File: src/rtl/conv_acc_requant.sv
// Accumulates NPROD signed products on top of a bias, then requantizes to DWO bits
// (round-half-up shift, saturation). Define RELU_EN to clamp negative results to zero.
module conv_acc_requant #(
  parameter int DWP   = 16,
  parameter int DWA   = 24,
  parameter int NPROD = 9,
  parameter int DWO   = 8
) (
  input  logic           clk,
  input  logic           rst_n,
  input  logic           clr,
  input  logic           in_valid,
  output logic           in_ready,
  input  logic [DWP-1:0] in_prod,
  input  logic [DWA-1:0] bias,
  input  logic [4:0]     shift,
  output logic           out_valid,
  input  logic           out_ready,
  output logic [DWO-1:0] out_data
);

  localparam int CW = (NPROD > 1) ? $clog2(NPROD) : 1;
  localparam logic signed [DWA:0] SAT_MAX = $signed((DWA+1)'((1 << (DWO-1)) - 1));
  localparam logic signed [DWA:0] SAT_MIN = -SAT_MAX - 1;

  typedef enum logic [1:0] {ST_ACC, ST_REQ, ST_OUT} state_t;

  state_t          state;
  logic [CW-1:0]   cnt;
  logic [DWA-1:0]  acc;
  logic [4:0]      shift_q;

  logic [DWA-1:0]        prod_ext;
  logic signed [DWA:0]   rnd;
  logic signed [DWA:0]   sum;
  logic signed [DWA:0]   r;
  logic [DWO-1:0]        sat_val;

  assign in_ready = (state == ST_ACC) && !clr;
  assign prod_ext = {{(DWA-DWP){in_prod[DWP-1]}}, in_prod};

  // NOTE: every always_comb output gets a default first so no path can infer a latch.
  always_comb begin
    rnd = '0;
    if (shift_q != 5'd0) rnd = (DWA+1)'(1) << (shift_q - 5'd1);
    // One extra bit keeps the rounding add from wrapping near the positive limit.
    sum = $signed({acc[DWA-1], acc}) + rnd;
    r   = sum >>> shift_q;
    if (r > SAT_MAX)      sat_val = SAT_MAX[DWO-1:0];
    else if (r < SAT_MIN) sat_val = SAT_MIN[DWO-1:0];
    else                  sat_val = r[DWO-1:0];
`ifdef RELU_EN
    if (sat_val[DWO-1]) sat_val = '0;
`else
`endif
  end

  // NOTE: sequential state uses non-blocking assignments so every register samples
  // pre-edge values regardless of statement order.
  always_ff @(posedge clk or negedge rst_n) begin
    if (!rst_n) begin
      state     <= ST_ACC;
      cnt       <= '0;
      acc       <= '0;
      shift_q   <= '0;
      out_valid <= 1'b0;
      out_data  <= '0;
    end else if (clr) begin
      state     <= ST_ACC;
      cnt       <= '0;
      out_valid <= 1'b0;
    end else begin
      case (state)
        ST_ACC: begin
          if (in_valid) begin
            if (cnt == '0) begin
              acc     <= bias + prod_ext;
              shift_q <= shift;
            end else begin
              acc <= acc + prod_ext;
            end
            if (cnt == CW'(NPROD-1)) begin
              cnt   <= '0;
              state <= ST_REQ;
            end else begin
              cnt <= cnt + CW'(1);
            end
          end
        end
        ST_REQ: begin
          out_data  <= sat_val;
          out_valid <= 1'b1;
          state     <= ST_OUT;
        end
        ST_OUT: begin
          if (out_ready) begin
            out_valid <= 1'b0;
            state     <= ST_ACC;
          end
        end
        default: state <= ST_ACC;
      endcase
    end
  end

endmodule

File: config.mk
export PLATFORM = ihp-sg13g2
export DESIGN_NAME = conv_acc_requant
export DESIGN_NICKNAME = d
export VERILOG_FILES = /design/src/rtl/conv_acc_requant.sv
export SDC_FILE = /design/constraint.sdc
export NUM_CORES = 1
export LEC_CHECK = 0
export ABC_CLOCK_PERIOD_IN_PS = 3900
export BUFFER_PORTS_ARGS = -buffer_cell sg13g2_buf_2
export CAP_MARGIN = 0
export CORE_ASPECT_RATIO = 1.25
export CORE_UTILIZATION = 63
export CTS_BUF_LIST = sg13g2_buf_2
export CTS_CLUSTER_SIZE = 7
export DETAILED_ROUTE_END_ITERATION = 10
export GPL_TIMING_DRIVEN = 0
export PLACE_DENSITY = 0.84
export RECOVER_POWER = 50
export SYNTH_ARGS = -nofsm -noshare
export SYNTH_HDL_FRONTEND = slang
export SYNTH_SLANG_ARGS = --single-unit
File: constraint.sdc
create_clock -name clk -period 3.9 [get_ports clk]
set_clock_uncertainty 0.05 [all_clocks]
set_input_delay 0.78 -clock clk [delete_from_list [all_inputs] [get_ports clk]]
set_output_delay 0.78 -clock clk [all_outputs]
set_load 0.01 [all_outputs]
==> results of run 1 <==
## critical path, cell delays in order (launching register included)
cell	delay, ns
dfrbpq_1	0.21
buf_8	0.08
buf_1	0.20
buf_2	0.15
buf_1	0.18
buf_2	0.14
buf_1	0.19
nand3_1	0.17
nand2b_1	0.12
a22oi_1	0.15
a21o_1	0.17
nand4_1	0.11
buf_2	0.14
a221oi_1	0.25
xnor2_1	0.13
mux2_2	0.18
mux2_1	0.15
o21ai_1	0.21
and4_1	0.19
and4_1	0.18
a21oi_2	0.12
o21ai_1	0.13
## state kept, by name (all words and copies together), names as in the netlist
| register | cells |
|---|---|
| state | 2 |
| acc | 24 |
| out_data | 8 |
| cnt | 4 |
| out_valid | 1 |
| shift_q | 5 |
## repair_timing
action / in CTS / in global routing
resized for setup: 0 / 5
setup buffers: 0 / 9
endpoints found under the setup margin: 0 / 8
## cell type report
| cell class | count | area, µm² | area share |
|---|---|---|---|
| plain buffers | 113 | 938.0 | 0.06473 |
| clock buffers | 9 | 81.65 | 0.005634 |
| clock inverters | 4 | 21.77 | 0.001502 |
| inverters | 47 | 255.8 | 0.01765 |
| multi-input cells | 935 | 9885 | 0.6821 |
| flip-flops and latches | 44 | 2156 | 0.1487 |
| repair buffers | 145 | 1154 | 0.07963 |
## per-layer routing
layer,up-vias,track usage,wire [µm]
Metal1,4386,-,-
Metal2,4124,0.3508,15670
Metal3,616,0.2107,14430
Metal4,8,0.02534,4781
Metal5,-,0,79
## kinds of logic after synthesis
family / share of synthesized area
and+or+nand+nor: 0.3172
AOI/OAI and AO/OA: 0.2614
muxes: 0.1055
buffers and inverters: 0.09031
DFF: 0.1630
xor gates and xnor gates: 0.06258
## cell usage in the layout, fill, tap and decap left out
cell / Yosys / layout
a21o_1: 42 / 42
or4_1: 3 / 3
nor3_1: 44 / 43
xor2_1: 9 / 9
or3_1: 5 / 5
o21ai_1: 126 / 126
mux4_1: 8 / 8
nor2b_1: 19 / 19
nand3_1: 48 / 48
and3_1: 12 / 12
buf_8: 1 / 1
and4_1: 7 / 7
buf_1: 89 / 181
or2_1: 14 / 14
xnor2_1: 48 / 48
inv_1: 47 / 51
nor2_1: 97 / 97
buf_2: 12 / 73
a21oi_1: 105 / 104
nand2b_1: 26 / 26
nor3_2: 2 / 3
nand2_1: 109 / 109
mux2_1: 59 / 59
dfrbpq_1: 44 / 44
nand3b_1: 14 / 14
a221oi_1: 31 / 31
nor4_2: 3 / 3
a21oi_2: 2 / 3
and2_1: 33 / 33
nand4_1: 17 / 17
buf_4: 11 / 12
nor4_1: 19 / 19
a22oi_1: 32 / 32
mux2_2: 1 / 1
## metrics by stage
| stage | power (mW) | setup slack (ns) |
|---|---|---|
| final | 3.030 | 0.1709 |
| after CTS | 2.953 | 0.1073 |
| after detailed placement | 2.804 | 0.1275 |
| after floorplan | 2.258 | 0.9938 |
| after global placement | 2.674 | 0.5372 |
| after global routing | 3.222 | 0.02862 |
## worst min-delay path by stage
stage	end	slack, ns	depth (start not counted)
floorplan	out_valid	0.23	1
global placement	out_valid	0.25	1
detailed placement	out_valid	0.26	2
CTS	out_valid	0.28	2
global route	out_data[7]	0.29	1
finish	out_data[7]	0.28	1
## power groups by stage
stage / registers (mW) / clock network, mW / logic, mW
2_1_floorplan: 0.776 / 0 / 1.48
3_3_place_gp: 0.781 / 0 / 1.89
3_5_place_dp: 0.784 / 0 / 2.02
4_1_cts: 0.772 / 0.154 / 2.03
5_1_grt: 0.778 / 0.170 / 2.27
6_report: 0.773 / 0.151 / 2.11
==> flow_summary.toml, run 1 <==
[floorplan]
fp.dieH_um = 197.0
core_region_area_um2 = 20500
die_w_um = 164.6
core.rowCount = 42
fp.dieArea_um2 = 32420
start_util = 0.6450
nWellTaps = 0
pin_count = 60

[grt]
grt_pass1_wl_um = 53730
gr-usage-all-layers = 0.1429
antenna_found_initial = 0
grt_pass1_vias = 8240
grt_overflow_total = 0
grt_max_degree = 9

[detailed_routing]
drt-wirelength-per-cell_um = 26.96
routed_wl_um = 34970
ant_nets = 0
vias = 9134
first_pass_iters = 5
drtIter0Drc = 876
drc = 0
viasPerCell = 7.042

[logic_synthesis]
ys_ff_latch = 44
synth_common_cells = "o21ai_1 (126), nand2_1 (109), a21oi_1 (105), nor2_1 (97), buf_1 (89)"
yosys_most_used_dff = "dfrbpq_1"
synth_top_area_share = 0.1630
synth.yosys.seq_area_share = 0.1630
yosysWarnings = 1
synth_cell_types = 34
yosys.area.top_type = "dfrbpq_1"
syn_inst = 1139
synth_area_per_cell_um2 = 11.61
yosysMostFrequentCell = "o21ai_1"
synth_area_leaders = "dfrbpq_1 (16%), o21ai_1 (8.6%), mux2_1 (8.1%), a21oi_1 (7.2%), nand2_1 (6.0%)"
syn-num-nets = 1189
synthesis.area_um2 = 13220

[clock_network]
ctsRootBufferMaster = "buf_2"
path_clk_slew_ns = 0.08
cts_tree = "built"
clk_latency_ns = 0.28
numCtsBuffers = 9
cts_hold_buffers = 0
clockBufferDepth = 2
h-tree-depth = 3
cts.sinks = 44

[setup_path]
r2r_start = "shift_q[0]"
reg2regPathDepth = 21
ff2ff_setup_slack_ns = 0.17
cp-start-kind = "flip-flop"
cp-startpoint = "shift_q[0]"
worstPathArrival_ns = 3.83
path_class = "reg2reg"
endpoint_kind = "flip-flop"
cp_max_fo = 8
required_ns = 4.00
worstReg2RegEnd = "out_data[0]"
crit_path_end = "out_data[0]"

[power_and_ir_drop]
powerDensity_nw_per_um2 = 209.1
p_sw_frac = 0.4656
clkPwrFrac = 0.050
p_sw_mw = 1.411
seqPwrFrac = 0.255
p_int_mw = 1.619
ir_drop_mv = 4.027
p_leak_nw = 430.3
combPwrFrac = 0.695

[sta]
slew_viol_final = 0
post-route-period-util = 0.9562
rsz0062_at_grt = "no"
drv_fanout = 0
whs_ns = 0.2754
fmax_ghz = 0.2682
setup_violations = 0
worstMarginPinSlew_ns = 0.3679
hold_violations = 0
finalCriticalPeriod_ns = 3.729
maxSlewHeadroom = 0.8533
tns_ns = 0

[hold_path]
hold_class = "reg2reg"
hp-start = "out_data[7]"

[layout]
area_growth_pct = 9.606
num-nets-final = 1345
fillCellCount = 1130
final_util = 0.7069
n_antenna_cell = 0
stdcell_area_um2 = 14490
final_cell_count_no_fill = 1297
drive_gt1_frac = 0.07402

[placed_design]
post_dp_cell_area_um2 = 14310
place_inst = 1275
numPortBuffers = 55
place_congestion = 0.5557
hpwl_um = 29070

[run]
drv_cap = 0

[outcome]
status = "complete, no violations"
Power figures use the tool's default switching activity.
==> inputs of run 2 (changes only) <==
--- a/config.mk
+++ b/config.mk
@@ -5,7 +5,7 @@
 export SDC_FILE = /design/constraint.sdc
 export NUM_CORES = 1
 export LEC_CHECK = 0
-export ABC_CLOCK_PERIOD_IN_PS = 3900
+export ABC_CLOCK_PERIOD_IN_PS = 4300
 export BUFFER_PORTS_ARGS = -buffer_cell sg13g2_buf_2
 export CAP_MARGIN = 0
 export CORE_ASPECT_RATIO = 1.25
==> constraint.sdc (replaced) <==
create_clock -name clk -period 4.3 [get_ports clk]
set_clock_uncertainty 0.05 [all_clocks]
set_input_delay 0.86 -clock clk [delete_from_list [all_inputs] [get_ports clk]]
set_output_delay 0.86 -clock clk [all_outputs]
set_load 0.01 [all_outputs]
==> flow_summary.toml, run 2 (synthesized netlist as in run 1, its figures left out) <==
[detailed_routing]
routed-wl-metal3_um = 14400
viasPerCell = 7.064
drt-wirelength-per-cell_um = 27.04
ant_nets = 0
drtIter0Drc = 804
top_layer_used = "Metal5"
first_pass_iters = 5
wl_metal2_um = 15220
wl_metal4_um = 5118
vias = 9098
routed_wl_um = 34830
drc = 0

[grt]
grt_pass1_vias = 8240
grt_max_degree = 9
grt_pass1_wl_um = 53730
grt_overflow_total = 0
gr-usage-all-layers = 0.1429
antenna_found_initial = 0

[layout]
area_growth_pct = 8.906
seq_area_um2 = 2156
drive_gt1_frac = 0.06910
reg_top3 = "acc (24), out_data (8), shift_q (5)"
final_common_cell = "buf_1"
layout_common_cells = "buf_1 (177), o21ai_1 (126), nand2_1 (109)"
final_cell_count_no_fill = 1288
num-nets-final = 1336
fillCellCount = 1140
largest_reg_flops = 24
largest-register = "acc"
multi_input_area_um2 = 9872
n_antenna_cell = 0

[sta]
slew_viol_final = 0
drv_fanout = 0
post-route-period-util = 0.9166
tns_ns = 0
finalCriticalPeriod_ns = 3.942
worstMarginPinSlew_ns = 0.4624
hold_violations = 0
fmax_ghz = 0.2537
maxSlewHeadroom = 0.8156
setup_violations = 0
rsz0062_at_grt = "no"

[power_and_ir_drop]
powerDensity_nw_per_um2 = 189.7
ir_drop_mv = 3.660
p_sw_frac = 0.4662
clkPwrFrac = 0.050
seqPwrFrac = 0.257
p_sw_mw = 1.273
p_leak_nw = 433.9
combPwrFrac = 0.693
p_int_mw = 1.458

[placed_design]
numPortBuffers = 55
place_inst = 1275
hpwl_um = 29070
place_congestion = 0.5557

[floorplan]
fp.dieH_um = 197.0
pin_count = 60
core.rowCount = 42
core_region_area_um2 = 20500
nWellTaps = 0
start_util = 0.6450
die_w_um = 164.6
fp.dieArea_um2 = 32420

[setup_path]
path_class = "reg2reg"
cp-start-kind = "flip-flop"
cp_max_fo = 8
ff2ff_setup_slack_ns = 0.36
worstPathArrival_ns = 4.04
endpoint_kind = "flip-flop"
required_ns = 4.40
reg2regPathDepth = 20

[clock_network]
h-tree-depth = 3
cts_setup_buffers = 0
cts.sinks = 44
cts_resized = 0
ctsRootBufferMaster = "buf_2"
numCtsBuffers = 9
clockBufferDepth = 2
cts_tree = "built"
clk_latency_ns = 0.28
path_clk_slew_ns = 0.07
cts_hold_buffers = 0

[hold_path]
hold_class = "reg2reg"
whs_path_depth = 1

[run]
drv_cap = 0

[outcome]
status = "complete, no violations"
## run 2: cell count changes in the layout (fill, tap and decap cells not counted), sizes merged
cell / before / now
buf: 267 / 258
## run 2: power by group through the flow
stage	clock (mW)	combinational [mW]	sequential [mW]
4_1_cts	0.140	1.84	0.700
3_5_place_dp	0	1.83	0.711
5_1_grt	0.154	2.05	0.705
6_report	0.137	1.89	0.701
2_1_floorplan	0	1.34	0.704
3_3_place_gp	0	1.72	0.708
## run 2: layout make-up
type,count,share of cell area
Buffer,113,0.06515
Clock buffer,9,0.005670
Clock inverter,4,0.001512
Inverter,47,0.01777
Multi-Input combinational cell,935,0.6856
Sequential cell,44,0.1497
Timing Repair Buffer,136,0.07460
## run 2: stage by stage
step	total power, mW	worst slack (ns)	hold WS (ns)	util	instance area, µm²
after global placement	2.425	0.9372	0.2542	0.6693	13720
after CTS	2.678	0.5073	0.2830	0.7030	14410
final	2.732	0.3585	0.2751	0.7024	14400
after floorplan	2.048	1.314	0.2334	-	13220
after detailed placement	2.543	0.5275	0.2603	0.6980	14310
after global routing	2.907	0.2373	0.2916	0.7024	14400
## run 2: worst paths after layout
| check | startpoint | endpoint |
|---|---|---|
| worst max-delay path | shift_q[0] | out_data[0] |
| worst min-delay path | out_data[7] | out_data[7] |
| worst max register to register | shift_q[0] | out_data[0] |
| worst min register to register | out_data[7] | out_data[7] |
| max in group asynchronous | rst_n | shift_q[3] |
| min in group asynchronous | rst_n | out_data[3] |
## run 2: routing by layer
layer / vias up / track usage
Metal1: 4367 / -
Metal2: 4056 / 0.3508
Metal3: 657 / 0.2107
Metal4: 18 / 0.02534
Metal5: - / 0
## run 2: critical path, stage by stage, from the launching register on
cell      delay, ns
dfrbpq_1       0.21
buf_8          0.08
buf_1          0.20
buf_2          0.15
buf_1          0.18
buf_2          0.14
buf_1          0.19
buf_1          0.17
buf_1          0.23
buf_1          0.18
buf_1          0.22
buf_1          0.17
buf_1          0.24
nand2_1        0.12
nor2b_1        0.09
nor4_2         0.06
a221oi_1       0.32
a221oi_1       0.28
nor4_1         0.23
a21oi_2        0.17
o21ai_1        0.13
==> inputs of run 3 (changes only) <==
--- a/config.mk
+++ b/config.mk
@@ -8,7 +8,7 @@
 export ABC_CLOCK_PERIOD_IN_PS = 4300
 export BUFFER_PORTS_ARGS = -buffer_cell sg13g2_buf_2
 export CAP_MARGIN = 0
-export CORE_ASPECT_RATIO = 1.25
+export CORE_ASPECT_RATIO = 0.9
 export CORE_UTILIZATION = 63
 export CTS_BUF_LIST = sg13g2_buf_2
 export CTS_CLUSTER_SIZE = 7
==> flow_summary.toml, run 3 (synthesized netlist as in run 1, its figures left out) <==
[setup_path]
crit_buf_inv = 7
slowest_stage = "nor4_2"
cp_max_fo = 8
critical-path-top-delay-family = "simple AND/OR/NAND/NOR gates"
cp.depth = 22
required_ns = 4.35
reg2regPathDepth = 22
path_class = "reg2reg"
endpoint_kind = "flip-flop"
cp_common_cell = "buf_1"
max_stage_delay_ns = 0.30
worstPathArrival_ns = 3.91
cp-start-kind = "flip-flop"
path_cells = "buf_4 > buf_1 > nor4_2 > buf_4 > buf_1 > mux2_1 > or2_1 > a221oi_1 > nand2b_1 > a21o_1 > nand4_1 > a21oi_1 > nor4_1 > nor4_2 > buf_4 > buf_1 > nand2_1 > and2_1 > buf_1 > a21oi_1 > o21ai_1 > a221oi_1"

[layout]
final_cell_count_no_fill = 1286
num-nets-final = 1334
largest_reg_flops = 24
layout_common_cells = "buf_1 (178), o21ai_1 (126), nand2_1 (109)"
fillCellCount = 1113
area_growth_pct = 8.755
largest-register = "acc"
n_antenna_cell = 0
drive_gt1_frac = 0.06687
reg_top3 = "acc (24), out_data (8), shift_q (5)"
final_common_cell = "buf_1"

[sta]
slew_viol_final = 0
drv_fanout = 0
finalCriticalPeriod_ns = 3.859
rsz0062_at_grt = "no"
tns_ns = 0
setup_violations = 0
worstMarginPinSlew_ns = 0.3938
hold_violations = 0
post-route-period-util = 0.8975
fmax_ghz = 0.2591
maxSlewHeadroom = 0.8430
layout_setup_ws_ns = 0.4408

[floorplan]
nWellTaps = 0
core_region_area_um2 = 20130
pin_count = 60
die_w_um = 187.7
core.rowCount = 35
start_util = 0.6568
fp.dieH_um = 172.4
fp.dieArea_um2 = 32370

[placed_design]
pre_cts_ws_ns = 0.5096
place_congestion = 0.5539
hpwl_um = 30810
place_inst = 1273
numPortBuffers = 55

[hold_path]
whs_path_depth = 2
hold_class = "reg2reg"

[detailed_routing]
drc = 0
drtIter0Drc = 800
ant_nets = 0
first_pass_iters = 5
routed_wl_um = 37040
vias = 9183
viasPerCell = 7.141
drt-wirelength-per-cell_um = 28.80

[clock_network]
numCtsBuffers = 9
cts_resized = 0
clk_latency_ns = 0.26
cts_tree = "built"
clockBufferDepth = 2
ctsRootBufferMaster = "buf_2"
cts_setup_buffers = 0
cts_hold_buffers = 0
h-tree-depth = 3
cts.sinks = 44
path_clk_slew_ns = 0.08

[grt]
grt_pass1_vias = 8610
gr-usage-all-layers = 0.1528
globalRoutemetal3Util = 0.2486
antenna_found_initial = 0
use_metal2 = 0.3685
grt_overflow_total = 0
grt_max_degree = 9
grt_pass1_wl_um = 57510
grt_util_metal4 = 0.009023
top_usage_layer = "Metal2"

[power_and_ir_drop]
powerDensity_nw_per_um2 = 193.3
p_leak_nw = 409.3
power_mw = 2.779
ir_drop_mv = 4.148

[run]
drv_cap = 0

[outcome]
status = "complete, no violations"
==> run 3: changes by cell type in the layout (fill, tap and decap cells not counted) <==
cell   before  now
buf_2      69   66
buf_1     177  178
==> run 3: routing by layer <==
layer / share of wire / up-vias / routed length (µm)
Metal1: - / 4370 / -
Metal2: 0.43 / 4108 / 15790
Metal3: 0.46 / 667 / 17060
Metal4: 0.11 / 38 / 3903
Metal5: 0.0078 / - / 290
==> run 3: worst register-to-register path, delay by kind of cell, from the launching register on <==
family / cells / stage delay, ns
AO/OA/AOI/OAI: 6 / 0.89
flip-flops: 1 / 0.19
multiplexers: 1 / 0.25
buffers and inverters: 7 / 1.05
AND/OR/NAND/NOR: 8 / 1.27
==> run 3: area by class of cell <==
class	instances	area (µm²)	area share
sequential	44	2156	0.1499
buffer	113	938.0	0.06524
inverter	47	255.8	0.01779
clock buffer	9	81.65	0.005678
multi-input combinational	935	9872	0.6866
timing repair buffer	134	1054	0.07331
clock inverter	4	21.77	0.001514
==> run 3: final timing paths <==
| kind | start | end | slack, ns |
|---|---|---|---|
| min reg2reg | out_data[4] | out_data[4] | 0.27 |
| max in group asynchronous | rst_n | cnt[1] | 2.23 |
| max | cnt[0] | acc[19] | 0.44 |
| max reg2reg | cnt[0] | acc[19] | 0.44 |
| min | out_data[4] | out_data[4] | 0.27 |
| min in group asynchronous | rst_n | shift_q[3] | 0.97 |
==> run 3: through the flow <==
step                      instance area (µm²)  hold WS, ns    util
final                                   14380       0.2732  0.7143
after global routing                    14380       0.3005  0.7143
after CTS                               14400       0.2802  0.7152
after detailed placement                14290       0.2551  0.7101
after global placement                  13720       0.2567  0.6816
after floorplan                         13220       0.2334       -
==> run 3: power by group <==
group	total (mW)	internal (mW)	switching, mW
Clock	0.148	0.0446	0.104
Combinational	1.93	0.741	1.19
Sequential	0.700	0.671	0.0288
Total	2.78	1.46	1.32
